**config.mk**
```make
export PLATFORM = ihp-sg13g2
export DESIGN_NAME = fir_fold_ctrl
export DESIGN_NICKNAME = d
export VERILOG_FILES = /design/src/rtl/fir_pkg.sv /design/src/rtl/fir_fold_mac.sv /design/src/rtl/fir_fold_ctrl.sv
export SDC_FILE = /design/constraint.sdc
export NUM_CORES = 2
export LEC_CHECK = 0
export BUFFER_PORTS_ARGS = -buffer_cell sg13g2_buf_1
export CAP_MARGIN = 10
export CORE_MARGIN = 20
export CORE_UTILIZATION = 42
export CTS_BUF_LIST = sg13g2_buf_8
export DETAILED_ROUTE_END_ITERATION = 6
export SETUP_SLACK_MARGIN = 0.4
export SLEW_MARGIN = 20
export SYNTH_ARGS = -nofsm -noshare
export SYNTH_HDL_FRONTEND = slang
export SYNTH_SLANG_ARGS = --single-unit
```
**constraint.sdc**
```tcl
create_clock -name clk -period 7.4 [get_ports clk]
set_clock_uncertainty 0.1 [all_clocks]
set_input_delay 1.11 -clock clk [delete_from_list [all_inputs] [get_ports clk]]
set_output_delay 1.11 -clock clk [all_outputs]
set_load 0.005 [all_outputs]
```
**src/rtl/fir_pkg.sv**
```systemverilog
// Shared constants, coefficient set, FSM state type and circular-buffer address helper
// for the folded symmetric FIR engine.
// Coefficients are symmetric: entry k equals entry ORDER-1-k.
package fir_pkg;

  localparam int WIDTH = 16;
  localparam int ORDER = 31;
  localparam int N     = (ORDER - 1) / 2;
  localparam int ACC_W = 2 * WIDTH + $clog2(ORDER) + 1;

  typedef logic [WIDTH-1:0] coeff_arr_t [ORDER];

  localparam coeff_arr_t FIR_COEFFS = '{
    16'h0003, 16'hFFF0, 16'h0025, 16'h0102, 16'h0A11, 16'h1234, 16'h0007, 16'h8001,
    16'h00FF, 16'h3C3C, 16'h0040, 16'h7FFF, 16'h0500, 16'h2222, 16'hABCD, 16'h4000,
    16'hABCD, 16'h2222, 16'h0500, 16'h7FFF, 16'h0040, 16'h3C3C, 16'h00FF, 16'h8001,
    16'h0007, 16'h1234, 16'h0A11, 16'h0102, 16'h0025, 16'hFFF0, 16'h0003
  };

  typedef enum logic [1:0] {IDLE, MAC, OUT} state_t;

  // Buffer index of x[k] given the index of the newest sample. Both inputs are
  // in 0..order-1, so one conditional add replaces a general modulo.
  function automatic int tap_addr(input int newest, input int k, input int order = ORDER);
    int a;
    a = newest - k;
    if (a < 0) a = a + order;
    return a;
  endfunction

endpackage

```
**src/rtl/fir_fold_mac.sv**
```systemverilog
// Pre-add / multiply / accumulate datapath: acc += coeff * (a + (use_b ? b : 0)).
// One cycle per term; acc_nxt exposes the value being written this cycle.
// clr has priority over en; no handshake, the controller sequences it.
module fir_fold_mac #(
  parameter int WIDTH = 16,
  parameter int ACC_W = 38
) (
  input  logic             clk,
  input  logic [WIDTH-1:0] a,
  input  logic [WIDTH-1:0] b,
  input  logic [WIDTH-1:0] coeff,
  input  logic             use_b,
  input  logic             clr,
  input  logic             en,
  output logic [ACC_W-1:0] acc,
  output logic [ACC_W-1:0] acc_nxt
);

  logic [ACC_W-1:0]   acc_q, acc_d;
  logic [WIDTH:0]     pre;
  logic [2*WIDTH:0]   prod;

  // Full-width pre-add (carry kept) and product, then clear/accumulate select.
  always_comb begin
    pre   = {1'b0, a} + (use_b ? {1'b0, b} : '0);
    prod  = {{WIDTH{1'b0}}, pre} * {{(WIDTH+1){1'b0}}, coeff};
    acc_d = acc_q;
    if (clr)     acc_d = '0;
    else if (en) acc_d = acc_q + {{(ACC_W-2*WIDTH-1){1'b0}}, prod};
  end

  // Accumulator register; reset is applied by the controller through clr.
  always_ff @(posedge clk) begin
    acc_q <= acc_d;
  end

  assign acc     = acc_q;
  assign acc_nxt = acc_d;

endmodule

```
**src/rtl/fir_fold_ctrl.sv**
```systemverilog
// Folded symmetric FIR: one pre-add/MAC per coefficient pair, sequenced IDLE -> MAC -> OUT.
// Latency: output valid N+2 cycles after the accepting cycle; sample period N+3 minimum.
// in_ready only in IDLE; OUT holds out_y/out_valid until out_ready, no in/out overlap.
module fir_fold_ctrl
  import fir_pkg::*;
#(
  parameter int               WIDTH = fir_pkg::WIDTH,
  parameter int               ORDER = fir_pkg::ORDER,
  parameter logic [WIDTH-1:0] COEFFS [ORDER] = fir_pkg::FIR_COEFFS
) (
  input  logic             clk,
  input  logic             reset,
  input  logic             in_valid,
  output logic             in_ready,
  input  logic [WIDTH-1:0] in_sample,
  output logic             out_valid,
  input  logic             out_ready,
  output logic [WIDTH-1:0] out_y,
  output logic             busy
);

  localparam int N     = (ORDER - 1) / 2;
  localparam int ACC_W = 2 * WIDTH + $clog2(ORDER) + 1;
  localparam int PTR_W = $clog2(ORDER);

  state_t           state_q, state_d;
  logic [PTR_W-1:0] wr_ptr_q, wr_ptr_d;
  logic [PTR_W-1:0] newest_q, newest_d;
  logic [PTR_W-1:0] j_q, j_d;
  logic [WIDTH-1:0] out_y_q, out_y_d;
  logic             out_valid_q, out_valid_d;
  logic [WIDTH-1:0] smp_q [ORDER];
  logic [WIDTH-1:0] smp_d [ORDER];

  logic [PTR_W-1:0] addr_a, addr_b;
  logic             mac_clr, mac_en, mac_use_b;
  logic [WIDTH-1:0] mac_coeff;
  logic [ACC_W-1:0] acc, acc_nxt;

  assign in_ready  = (state_q == IDLE) && !reset;
  assign out_valid = out_valid_q;
  assign out_y     = out_y_q;
  assign busy      = (state_q != IDLE);

  // Next-state, buffer write and MAC control. j pairs x[j] with x[ORDER-1-j];
  // the centre tap (j == N) has no partner and closes the sum.
  always_comb begin
    state_d     = state_q;
    wr_ptr_d    = wr_ptr_q;
    newest_d    = newest_q;
    j_d         = j_q;
    out_y_d     = out_y_q;
    out_valid_d = out_valid_q;
    smp_d       = smp_q;
    mac_clr     = reset;
    mac_en      = 1'b0;
    mac_use_b   = 1'b0;
    addr_a      = PTR_W'(tap_addr(int'(newest_q), int'(j_q), ORDER));
    addr_b      = PTR_W'(tap_addr(int'(newest_q), ORDER - 1 - int'(j_q), ORDER));
    mac_coeff   = COEFFS[j_q];
    case (state_q)
      IDLE: begin
        if (in_valid && in_ready) begin
          smp_d[wr_ptr_q] = in_sample;
          newest_d        = wr_ptr_q;
          wr_ptr_d        = (wr_ptr_q == PTR_W'(ORDER - 1)) ? '0 : wr_ptr_q + 1'b1;
          j_d             = '0;
          mac_clr         = 1'b1;
          state_d         = MAC;
        end
      end
      MAC: begin
        mac_en = 1'b1;
        if (j_q == PTR_W'(N)) begin
          out_y_d     = acc_nxt[WIDTH-1:0];
          out_valid_d = 1'b1;
          state_d     = OUT;
        end else begin
          mac_use_b = 1'b1;
          j_d       = j_q + 1'b1;
        end
      end
      OUT: begin
        if (out_ready) begin
          out_valid_d = 1'b0;
          state_d     = IDLE;
        end
      end
      default: state_d = IDLE;
    endcase
  end

  // State registers; reset clears the history so early outputs see zeros.
  always_ff @(posedge clk) begin
    if (reset) begin
      state_q     <= IDLE;
      wr_ptr_q    <= '0;
      newest_q    <= '0;
      j_q         <= '0;
      out_y_q     <= '0;
      out_valid_q <= 1'b0;
      for (int i = 0; i < ORDER; i++) smp_q[i] <= '0;
    end else begin
      state_q     <= state_d;
      wr_ptr_q    <= wr_ptr_d;
      newest_q    <= newest_d;
      j_q         <= j_d;
      out_y_q     <= out_y_d;
      out_valid_q <= out_valid_d;
      smp_q       <= smp_d;
    end
  end

  fir_fold_mac #(
    .WIDTH(WIDTH),
    .ACC_W(ACC_W)
  ) u_mac (
    .clk    (clk),
    .a      (smp_q[addr_a]),
    .b      (smp_q[addr_b]),
    .coeff  (mac_coeff),
    .use_b  (mac_use_b),
    .clr    (mac_clr),
    .en     (mac_en),
    .acc    (acc),
    .acc_nxt(acc_nxt)
  );

endmodule

```
=== After elaboration in Yosys (flattened, before gate mapping) ===
Memory sizes are Yosys's and may differ from the RTL's.
Cells that the tools add are included.

* Word-level logic and storage cells: 114
* ROM bits: 512
* Flip-flop bits (word level): 568
* Memories kept: 1
* Output and inout bits: 19

{| class="wikitable"
|+ Memory list
! memory !! words !! width !! rd ports !! clocked after Yosys merged registers in !! write ports !! line !! source
|-
| (name not given) || 32 || 16 || 1 || 0 || 0 || fir_fold_ctrl.sv:60 || <nowiki>mac_coeff = COEFFS[j_q];</nowiki>
|}

* $mul: 1
* Bitwise operators: 4
* Order comparisons: 7
* Reductions and logical operators: 13
* Multiplexer cells: 32
* $add $sub $neg: 9
* Equal/unequal tests: 8

{| class="wikitable"
|+ Operator list
! operator !! number
|-
| $bwmux W496 || 1
|-
| $bmux W16 S5 || 2
|-
| $mux W16 || 10
|-
| $demux W16 S5 || 1
|-
| $add A38 B33 Y38 || 1
|-
| $mul A17 B16 Y33 || 1
|-
| $mux W5 || 5
|-
| $ge A6 B6 Y1 const B || 4
|-
| $not A5 Y6 || 4
|-
| $add A5 B1 Y5 const B || 4
|-
| $add A16 B17 Y17 || 1
|-
| $lt A6 B1 Y1 const B || 2
|-
| $pmux W5 S2 || 1
|-
| $reduce_and A3 Y1 || 3
|-
| $lt A7 B1 Y1 const B || 1
|-
| $mux W1 || 7
|-
| $sub A6 B6 Y7 || 1
|-
| $mux W2 || 3
|-
| $ne A2 B2 Y1 const B || 3
|-
| $pmux W2 S3 || 1
|-
| $reduce_bool A2 Y1 || 3
|-
| $sub A5 B5 Y6 || 1
|-
| $sub A5 B5 Y6 const A || 1
|-
| $eq A5 B4 Y1 const B || 1
|-
| other kinds (9) || 12
|}

=== Logic depth before layout (Yosys ltp) ===
* Depth in word-level cells: 14
* Depth in mapped cells: 47
* Mapped depth without buffers: 30

=== Modules after synthesis ===
From an unflattened synthesis, not the netlist that was laid out.

* Cell total of the unflattened synthesis: 7470
* Area, all modules: 96809.6 um^2

{| class="wikitable"
|+ Modules (own cells, without submodules)
! module !! sequential area each (um^2) !! instances !! area an instance (um^2) !! cells an instance
|-
| fir_fold_ctrl || 25964.1 || 1 || 63920.6 || 4341
|-
| fir_fold_mac || 1861.6 || 1 || 32889.0 || 3129
|}

=== Least setup slack after synthesis ===
OpenSTA, ideal clock, no wires.

* Kind: register to register
* Start point: reg j_q[0]
* End point: reg u_mac.acc_q[15] (netlist: u_mac.acc[15])
* Slack: 2.119 ns
* Period minus slack after synthesis: 5.281 ns
* Stages on the path, launching flop included: 47
* Library setup time: 0.129 ns
* Buffers on the path: 16
* Data arrival time: 5.051 ns
* Cell sequence: dfrbpq_1 buf_8 nor2b_2 buf_8 a221oi_1 buf_4 a221oi_1 buf_4 o21ai_1 buf_8 and2_1 buf_8 mux4_1 a221oi_1 o21ai_1 nand3_1 buf_4 a221oi_1 [11 not listed] nor3_2 xnor2_1 or3_1 buf_1 and4_1 buf_1 or3_1 buf_1 nand4_1 a21oi_1 xnor2_1 xor2_1 and3_1 o21ai_1 a21o_1 a21oi_2 xnor2_1 a21oi_1

* Longest elaborated chain between the ends: 14

{| class="wikitable"
|+ Ends and longest elaborated chain
! what !! line !! source
|-
| from (decl) || fir_fold_ctrl.sv:29 || <nowiki>logic [PTR_W-1:0] j_q, j_d;</nowiki>
|-
| from (signal assigned) || fir_fold_ctrl.sv:107 || <nowiki>j_q <= j_d;</nowiki>
|-
| $sub A5 B5 Y6 || fir_fold_ctrl.sv:59 || <nowiki>addr_b = PTR_W'(tap_addr(int'(newest_q), ORDER - 1 - int'(j_q), ORDER));</nowiki>
|-
| $sub A6 B6 Y7 || fir_pkg.sv:26 || <nowiki>a = newest - k;</nowiki>
|-
| $lt A7 B1 Y1 or $add A5 B1 Y5 (tied branches) || fir_pkg.sv:27 || <nowiki>if (a < 0) a = a + order;</nowiki>
|-
| $mux W5 || fir_pkg.sv:27 ||
|-
| $not A5 Y6 (not written as such) || fir_fold_ctrl.sv:120 || <nowiki>.b (smp_q[addr_b]),</nowiki>
|-
| $bmux W16 S5 || fir_fold_ctrl.sv:120 ||
|-
| $mux W16 (not written as such) (2 in series) || fir_fold_ctrl.sv:120 ||
|-
| $mux W16 || fir_fold_mac.sv:25 || <nowiki>pre = {1'b0, a} + (use_b ? {1'b0, b} : '0);</nowiki>
|-
| $add A16 B17 Y17 || fir_fold_mac.sv:25 ||
|-
| $mul A17 B16 Y33 (*) || fir_fold_mac.sv:26 || <nowiki>prod = {{WIDTH{1'b0}}, pre} * {{(WIDTH+1){1'b0}}, coeff};</nowiki>
|-
| $add A38 B33 Y38 (*) || fir_fold_mac.sv:29 || <nowiki>else if (en) acc_d = acc_q + {{(ACC_W-2*WIDTH-1){1'b0}}, prod};</nowiki>
|-
| $mux W16 (*) || fir_fold_mac.sv:29 ||
|-
| $mux W16 (*) || fir_fold_mac.sv:28 || <nowiki>if (clr) acc_d = '0;</nowiki>
|-
| via acc_nxt[15] || fir_fold_ctrl.sv:38 || <nowiki>logic [ACC_W-1:0] acc, acc_nxt;</nowiki>
|-
| to (signal assigned) || fir_fold_mac.sv:34 || <nowiki>acc_q <= acc_d;</nowiki>
|-
| to (decl) || fir_fold_mac.sv:19 || <nowiki>logic [ACC_W-1:0] acc_q, acc_d;</nowiki>
|}

Mark *: on every way through the listed nets, which the timed path passes. The rest lies on a longest branch. The select of a mux whose other input is x is not followed.
A chain may end at the register's enable or synchronous reset.

=== Worst setup path in the final report ===
* Start point: reg j_q[2]
* End point: reg out_y_q[15] (netlist: out_y[15])

* Longest elaborated chain between the ends: 14

{| class="wikitable"
|+ Ends and longest elaborated chain
! what !! line !! source
|-
| $sub A5 B5 Y6 || fir_fold_ctrl.sv:59 ||
|-
| $sub A6 B6 Y7 || fir_pkg.sv:26 ||
|-
| $lt A7 B1 Y1 or $add A5 B1 Y5 (tied branches) || fir_pkg.sv:27 ||
|-
| $mux W5 || fir_pkg.sv:27 ||
|-
| $not A5 Y6 (not written as such) || fir_fold_ctrl.sv:120 ||
|-
| $bmux W16 S5 || fir_fold_ctrl.sv:120 ||
|-
| $mux W16 (not written as such) (2 in series) || fir_fold_ctrl.sv:120 ||
|-
| $mux W16 || fir_fold_mac.sv:25 ||
|-
| $add A16 B17 Y17 || fir_fold_mac.sv:25 ||
|-
| $mul A17 B16 Y33 || fir_fold_mac.sv:26 ||
|-
| $add A38 B33 Y38 || fir_fold_mac.sv:29 ||
|-
| $mux W16 || fir_fold_mac.sv:29 ||
|-
| $mux W16 || fir_fold_mac.sv:28 ||
|-
| to (signal assigned) || fir_fold_ctrl.sv:108 || <nowiki>out_y_q <= out_y_d;</nowiki>
|-
| to (decl) || fir_fold_ctrl.sv:30 || <nowiki>logic [WIDTH-1:0] out_y_q, out_y_d;</nowiki>
|}

Parallel ways exist; a longest one is shown, timed or not. The select of a mux whose other input is x is not followed.

==> results.md <==
Worst setup path:
- At the worst endpoint, the required time is 7.57 ns.
- The endpoint of the lowest-slack register-to-register path is out_y[15]$_SDFFE_PP0P_.
- The sort of element at the start of the critical path is a register.
- The reg-to-reg startpoint is j_q[2]$_SDFFE_PP0P_.
- The slowest stage of the critical path belongs to the cell sg13g2_nand2_2.
- Counting cells, the worst reg-to-reg path comes to 41.
- The critical path class is register to register.
- The largest single stage delay on the critical path is 0.28 ns.
- The cell that appears most often on the critical path is sg13g2_xnor2_1.
- The critical-path maximum fanout is 8.
- For the worst setup path, the data arrival time is 6.88 ns.
- The worst reg-to-reg setup slack is 0.69 ns.
- The nature of the critical path endpoint is a register.

Layout:
- The final standard cell area without fillers is 0.0870 mm^2.
- The finished layout holds 6579 standard cells, fillers aside.
- The number of nets in the finished design is 6585.
- The growth of design area from synthesis to finish is 6.20%.
- The number of antenna diodes in the final layout is 0.
- The filler cells instantiated in the layout total 12000.
- The post-route netlist has 4.58% of its cells at a drive strength greater than 1.
- The multi-input gate area in the final layout is 0.0468 mm^2.
- The flip-flop and latch area is 0.0267 mm^2.

Detailed routing:
- After detailed routing, the number of remaining DRC violations is 11.
- The via count of the routed design is 46900.
- The routed design uses 106000 um of Metal3 wire.
- The post-route Metal2 wirelength is 110000 um.
- After the first detailed-routing iteration, the DRC count stood at 4525.
- The first TritonRoute pass finished after 7 iterations.
- Wire segments on Metal4 add up to 28700 um in the final route.
- The wire length per cell is 37.6 um.
- The detail route stage leaves a number of antenna-violating nets equal to 0.
- The routed via count divided by cell count is 7.13.
- After detailed routing, the total wire length is 247000 um.

Placed design:
- The placed cell area is 0.0832 mm^2.
- During placement, the flow inserted port buffers numbering 38.
- The detailed placement HPWL is 197000 um.
- The cell count after placement is 6336.
- The final weighted congestion of routability-driven global placement is 0.628.

Power:
- Summed over all cells, the static leakage comes to 6910 nW.
- In this run the power density over the cells is 94.9 mW/mm^2.
- The maximum vdd ir drop is 6500 uV.

Synthesis:
- The cell type contributing the most total cell area after synthesis is sg13g2_dfrbpq_1.
- Counting every instance in the synthesized netlist gives 5870.
- The cell area after synthesis is 0.0819 mm^2.
- By area the synthesized netlist is led by sg13g2_dfrbpq_1 33%, sg13g2_nand2_1 12%, sg13g2_a21oi_1 8.3%, sg13g2_mux4_1 6.8%, sg13g2_buf_1 4.3%.
- Summed over its instances, the top area cell type makes up 32.7% of the synthesized netlist area.
- The count of warnings emitted by yosys is 1.
- The number of register bits inferred by synthesis is 546.
- Each instance of the synthesized netlist takes up on average 13.9 um^2.
- The sequential-to-total area share from yosys stat is 32.7%.
- The netlist uses 40 different library cells.

STA:
- The number of max-fanout violations in the final report is 1.
- The final-report hold violation count is 0.
- The number of endpoints failing setup at the final stage is 0.
- Setup repair after global routing left no endpoint under its margin.
- The fmax is 149 MHz.
- The routed design could run at a clock period as short as 6.71 ns.
- Measured against its own limit, the worst slew margin works out to 73.8%.
- After layout, the worst path uses 90.6% of the clock period.
- The slew at the pin with the worst max-slew slack is 0.656 ns.
- The number of max-slew violations in the final report is 0.

Worst hold path:
- The class of the tightest hold or removal check is register to register.
- In this run the most critical hold path is launched from smp_q[387]$_SDFFE_PP0P_.
- The worst min-delay path endpoint is smp_q[387]$_SDFFE_PP0P_.
- The instance count along the most critical hold path is 2.

CTS:
- The number of buffers created by CTS is 87.
- TritonCTS built the clock tree.
- The CTS clock-pin slew for the worst setup and hold paths is 0.03 ns.
- The clock sink total is 546.
- The deepest level of the CTS H-tree is 4.
- The clock reaches the later pin of the worst-skew pair after 0.44 ns.
- The clock tree root driver cell is sg13g2_buf_8.
- For this design, the CTS-stage hold fixing added 0 buffers.
- The clock passes through at most 3 buffers.

Global route:
- The global-route wire length before repair is 350000 um.
- The maximum number of pins on one net before global-route repair is 17.
- The sum of overflow across all layers after global routing is 0.
- The via count of the first global-routing pass came to 43100.
- The number of antenna violations at the first check in global routing is 0.
- The global-route usage over all layers is 13.4%.

Job:
- The number of max-cap violations is 0.

Status:
- The flow ran to the end, but the final reports show violations.
- The checks that failed: design-rule violations, max-fanout violations.

Die:
- The flow inserted 0 tap cells.
- The floorplan step set the die height to 482 um.
- The die covers 0.232 mm^2.
- Pin placement for this block handled 39 I/O pins.
- In this run the core area contains 116 standard-cell rows.
- The core outline area is 0.193 mm^2.
- The die is 482 um wide.
- The starting utilization of the core area is 42.3%.
==> worst max-delay path by stage <==
stage                        start                     end  slack (ns)  depth (start not counted)
2_1_floorplan  j_q[0]$_SDFFE_PP0P_   u_mac.acc[15]$_DFF_P_        2.12                         46
3_3_place_gp   j_q[0]$_SDFFE_PP0P_  out_y[13]$_SDFFE_PP0P_       -0.10                         36
3_5_place_dp   j_q[0]$_SDFFE_PP0P_  out_y[14]$_SDFFE_PP0P_       -0.08                         34
4_1_cts        j_q[0]$_SDFFE_PP0P_  out_y[13]$_SDFFE_PP0P_        0.40                         36
5_1_grt        j_q[2]$_SDFFE_PP0P_  out_y[15]$_SDFFE_PP0P_        0.34                         40
6_report       j_q[2]$_SDFFE_PP0P_  out_y[15]$_SDFFE_PP0P_        0.69                         41
==> where the power goes <==
group | internal, mW | total, mW | switching (mW)
logic | 1.00 | 2.42 | 1.42
registers | 4.02 | 4.03 | 0.0173
clock network | 0.977 | 1.80 | 0.822
total | 5.99 | 8.26 | 2.26
==> per-stage QoR <==
stage	worst slack, ns	setup TNS (ns)	hold WS, ns	util [%]	total power [mW]
6_report	0.693	0	0.195	45.0	8.26
3_5_place_dp	-0.0841	-0.374	0.191	43.0	6.32
2_1_floorplan	2.12	0	0.175	-	5.93
4_1_cts	0.401	0	0.201	44.4	8.12
5_1_grt	0.335	0	0.211	45.0	8.54
3_3_place_gp	-0.103	-0.580	0.188	43.0	6.31
==> cell type report <==
type	count	share of cell area (%)
clock buffer	98	2.66
inverter	124	0.780
sequential	546	30.8
tie	546	4.56
multi-input combinational	4430	53.8
timing repair buffer	830	7.37
clock inverter	5	0.0417
==> layout by cell type, fill, tap and decap left out, drive strengths merged <==
cell type	netlist	layout
a21o	91	91
o21ai	292	292
nor4	67	67
nand4	65	65
xnor2	205	205
and4	22	22
inv	124	129
a221oi	121	121
a22oi	94	94
a21oi	761	761
nor2b	45	45
or2	59	59
xor2	61	61
nand3	197	197
or4	22	22
nor2	289	289
buf	769	928
nand2	1369	1369
nand3b	21	21
dfrbpq	546	546
or3	41	41
nor3	124	124
mux2	166	166
nand2b	58	58
tiehi	1	546
mux4	147	147
and3	46	46
and2	67	67
==> worst max-delay path, delay by kind of cell (launching register included) <==
family                    cells  cell delay (ns)
AOI/OAI and AO/OA            13             1.74
xor gates and xnor gates     10             1.70
buffers and inverters        11             1.69
and+or+nand+nor               7             1.13
DFF                           1             0.18
==> synthesized netlist by cell type (all sizes together) <==
library cell	n
nand3b	21
mux2	166
and4	22
nand2	1369
nand3	197
nor3	124
a221oi	121
a21o	91
a21oi	761
nor4	67
nand4	65
tiehi	1
or2	59
nor2	289
inv	124
and2	67
a22oi	94
mux4	147
or3	41
or4	22
nor2b	45
o21ai	292
xnor2	205
nand2b	58
and3	46
xor2	61
dfrbpq	546
buf	769
==> per-layer routing <==
layer / track usage [%] / share of wire, % / vias to the layer above
Metal3: 20.9 / 43 / 3082
Metal1: - / - / 21500
Metal4: 1.87 / 12 / 250
Metal5: 0.253 / 1.2 / -
Metal2: 31.5 / 44 / 22100
==> cell families (layout without fill, tap and decap cells) <==
logic type,Yosys count,after routing,synth area share (%)
compound gates,1359,1359,16.6
other cells,1,546,0.00886
flops,546,546,32.7
mux,313,313,10.5
buf+inv,893,1057,10.3
xor+xnor,266,266,4.72
simple gates,2492,2492,25.2
==> state kept, by name, summed over array words and instances (netlist names) <==
signal	count
smp_q	496
out_y	16
u_mac.acc	16
j_q	5
newest_q	5
wr_ptr_q	5
state_q	2
out_valid	1
==> what timing repair did <==
action,in CTS,in global routing
gates resized for setup,16,52
pin swaps,17,55
setup endpoints to repair,12,16
setup buffers,27,113
Power figures use the tool's default switching activity.
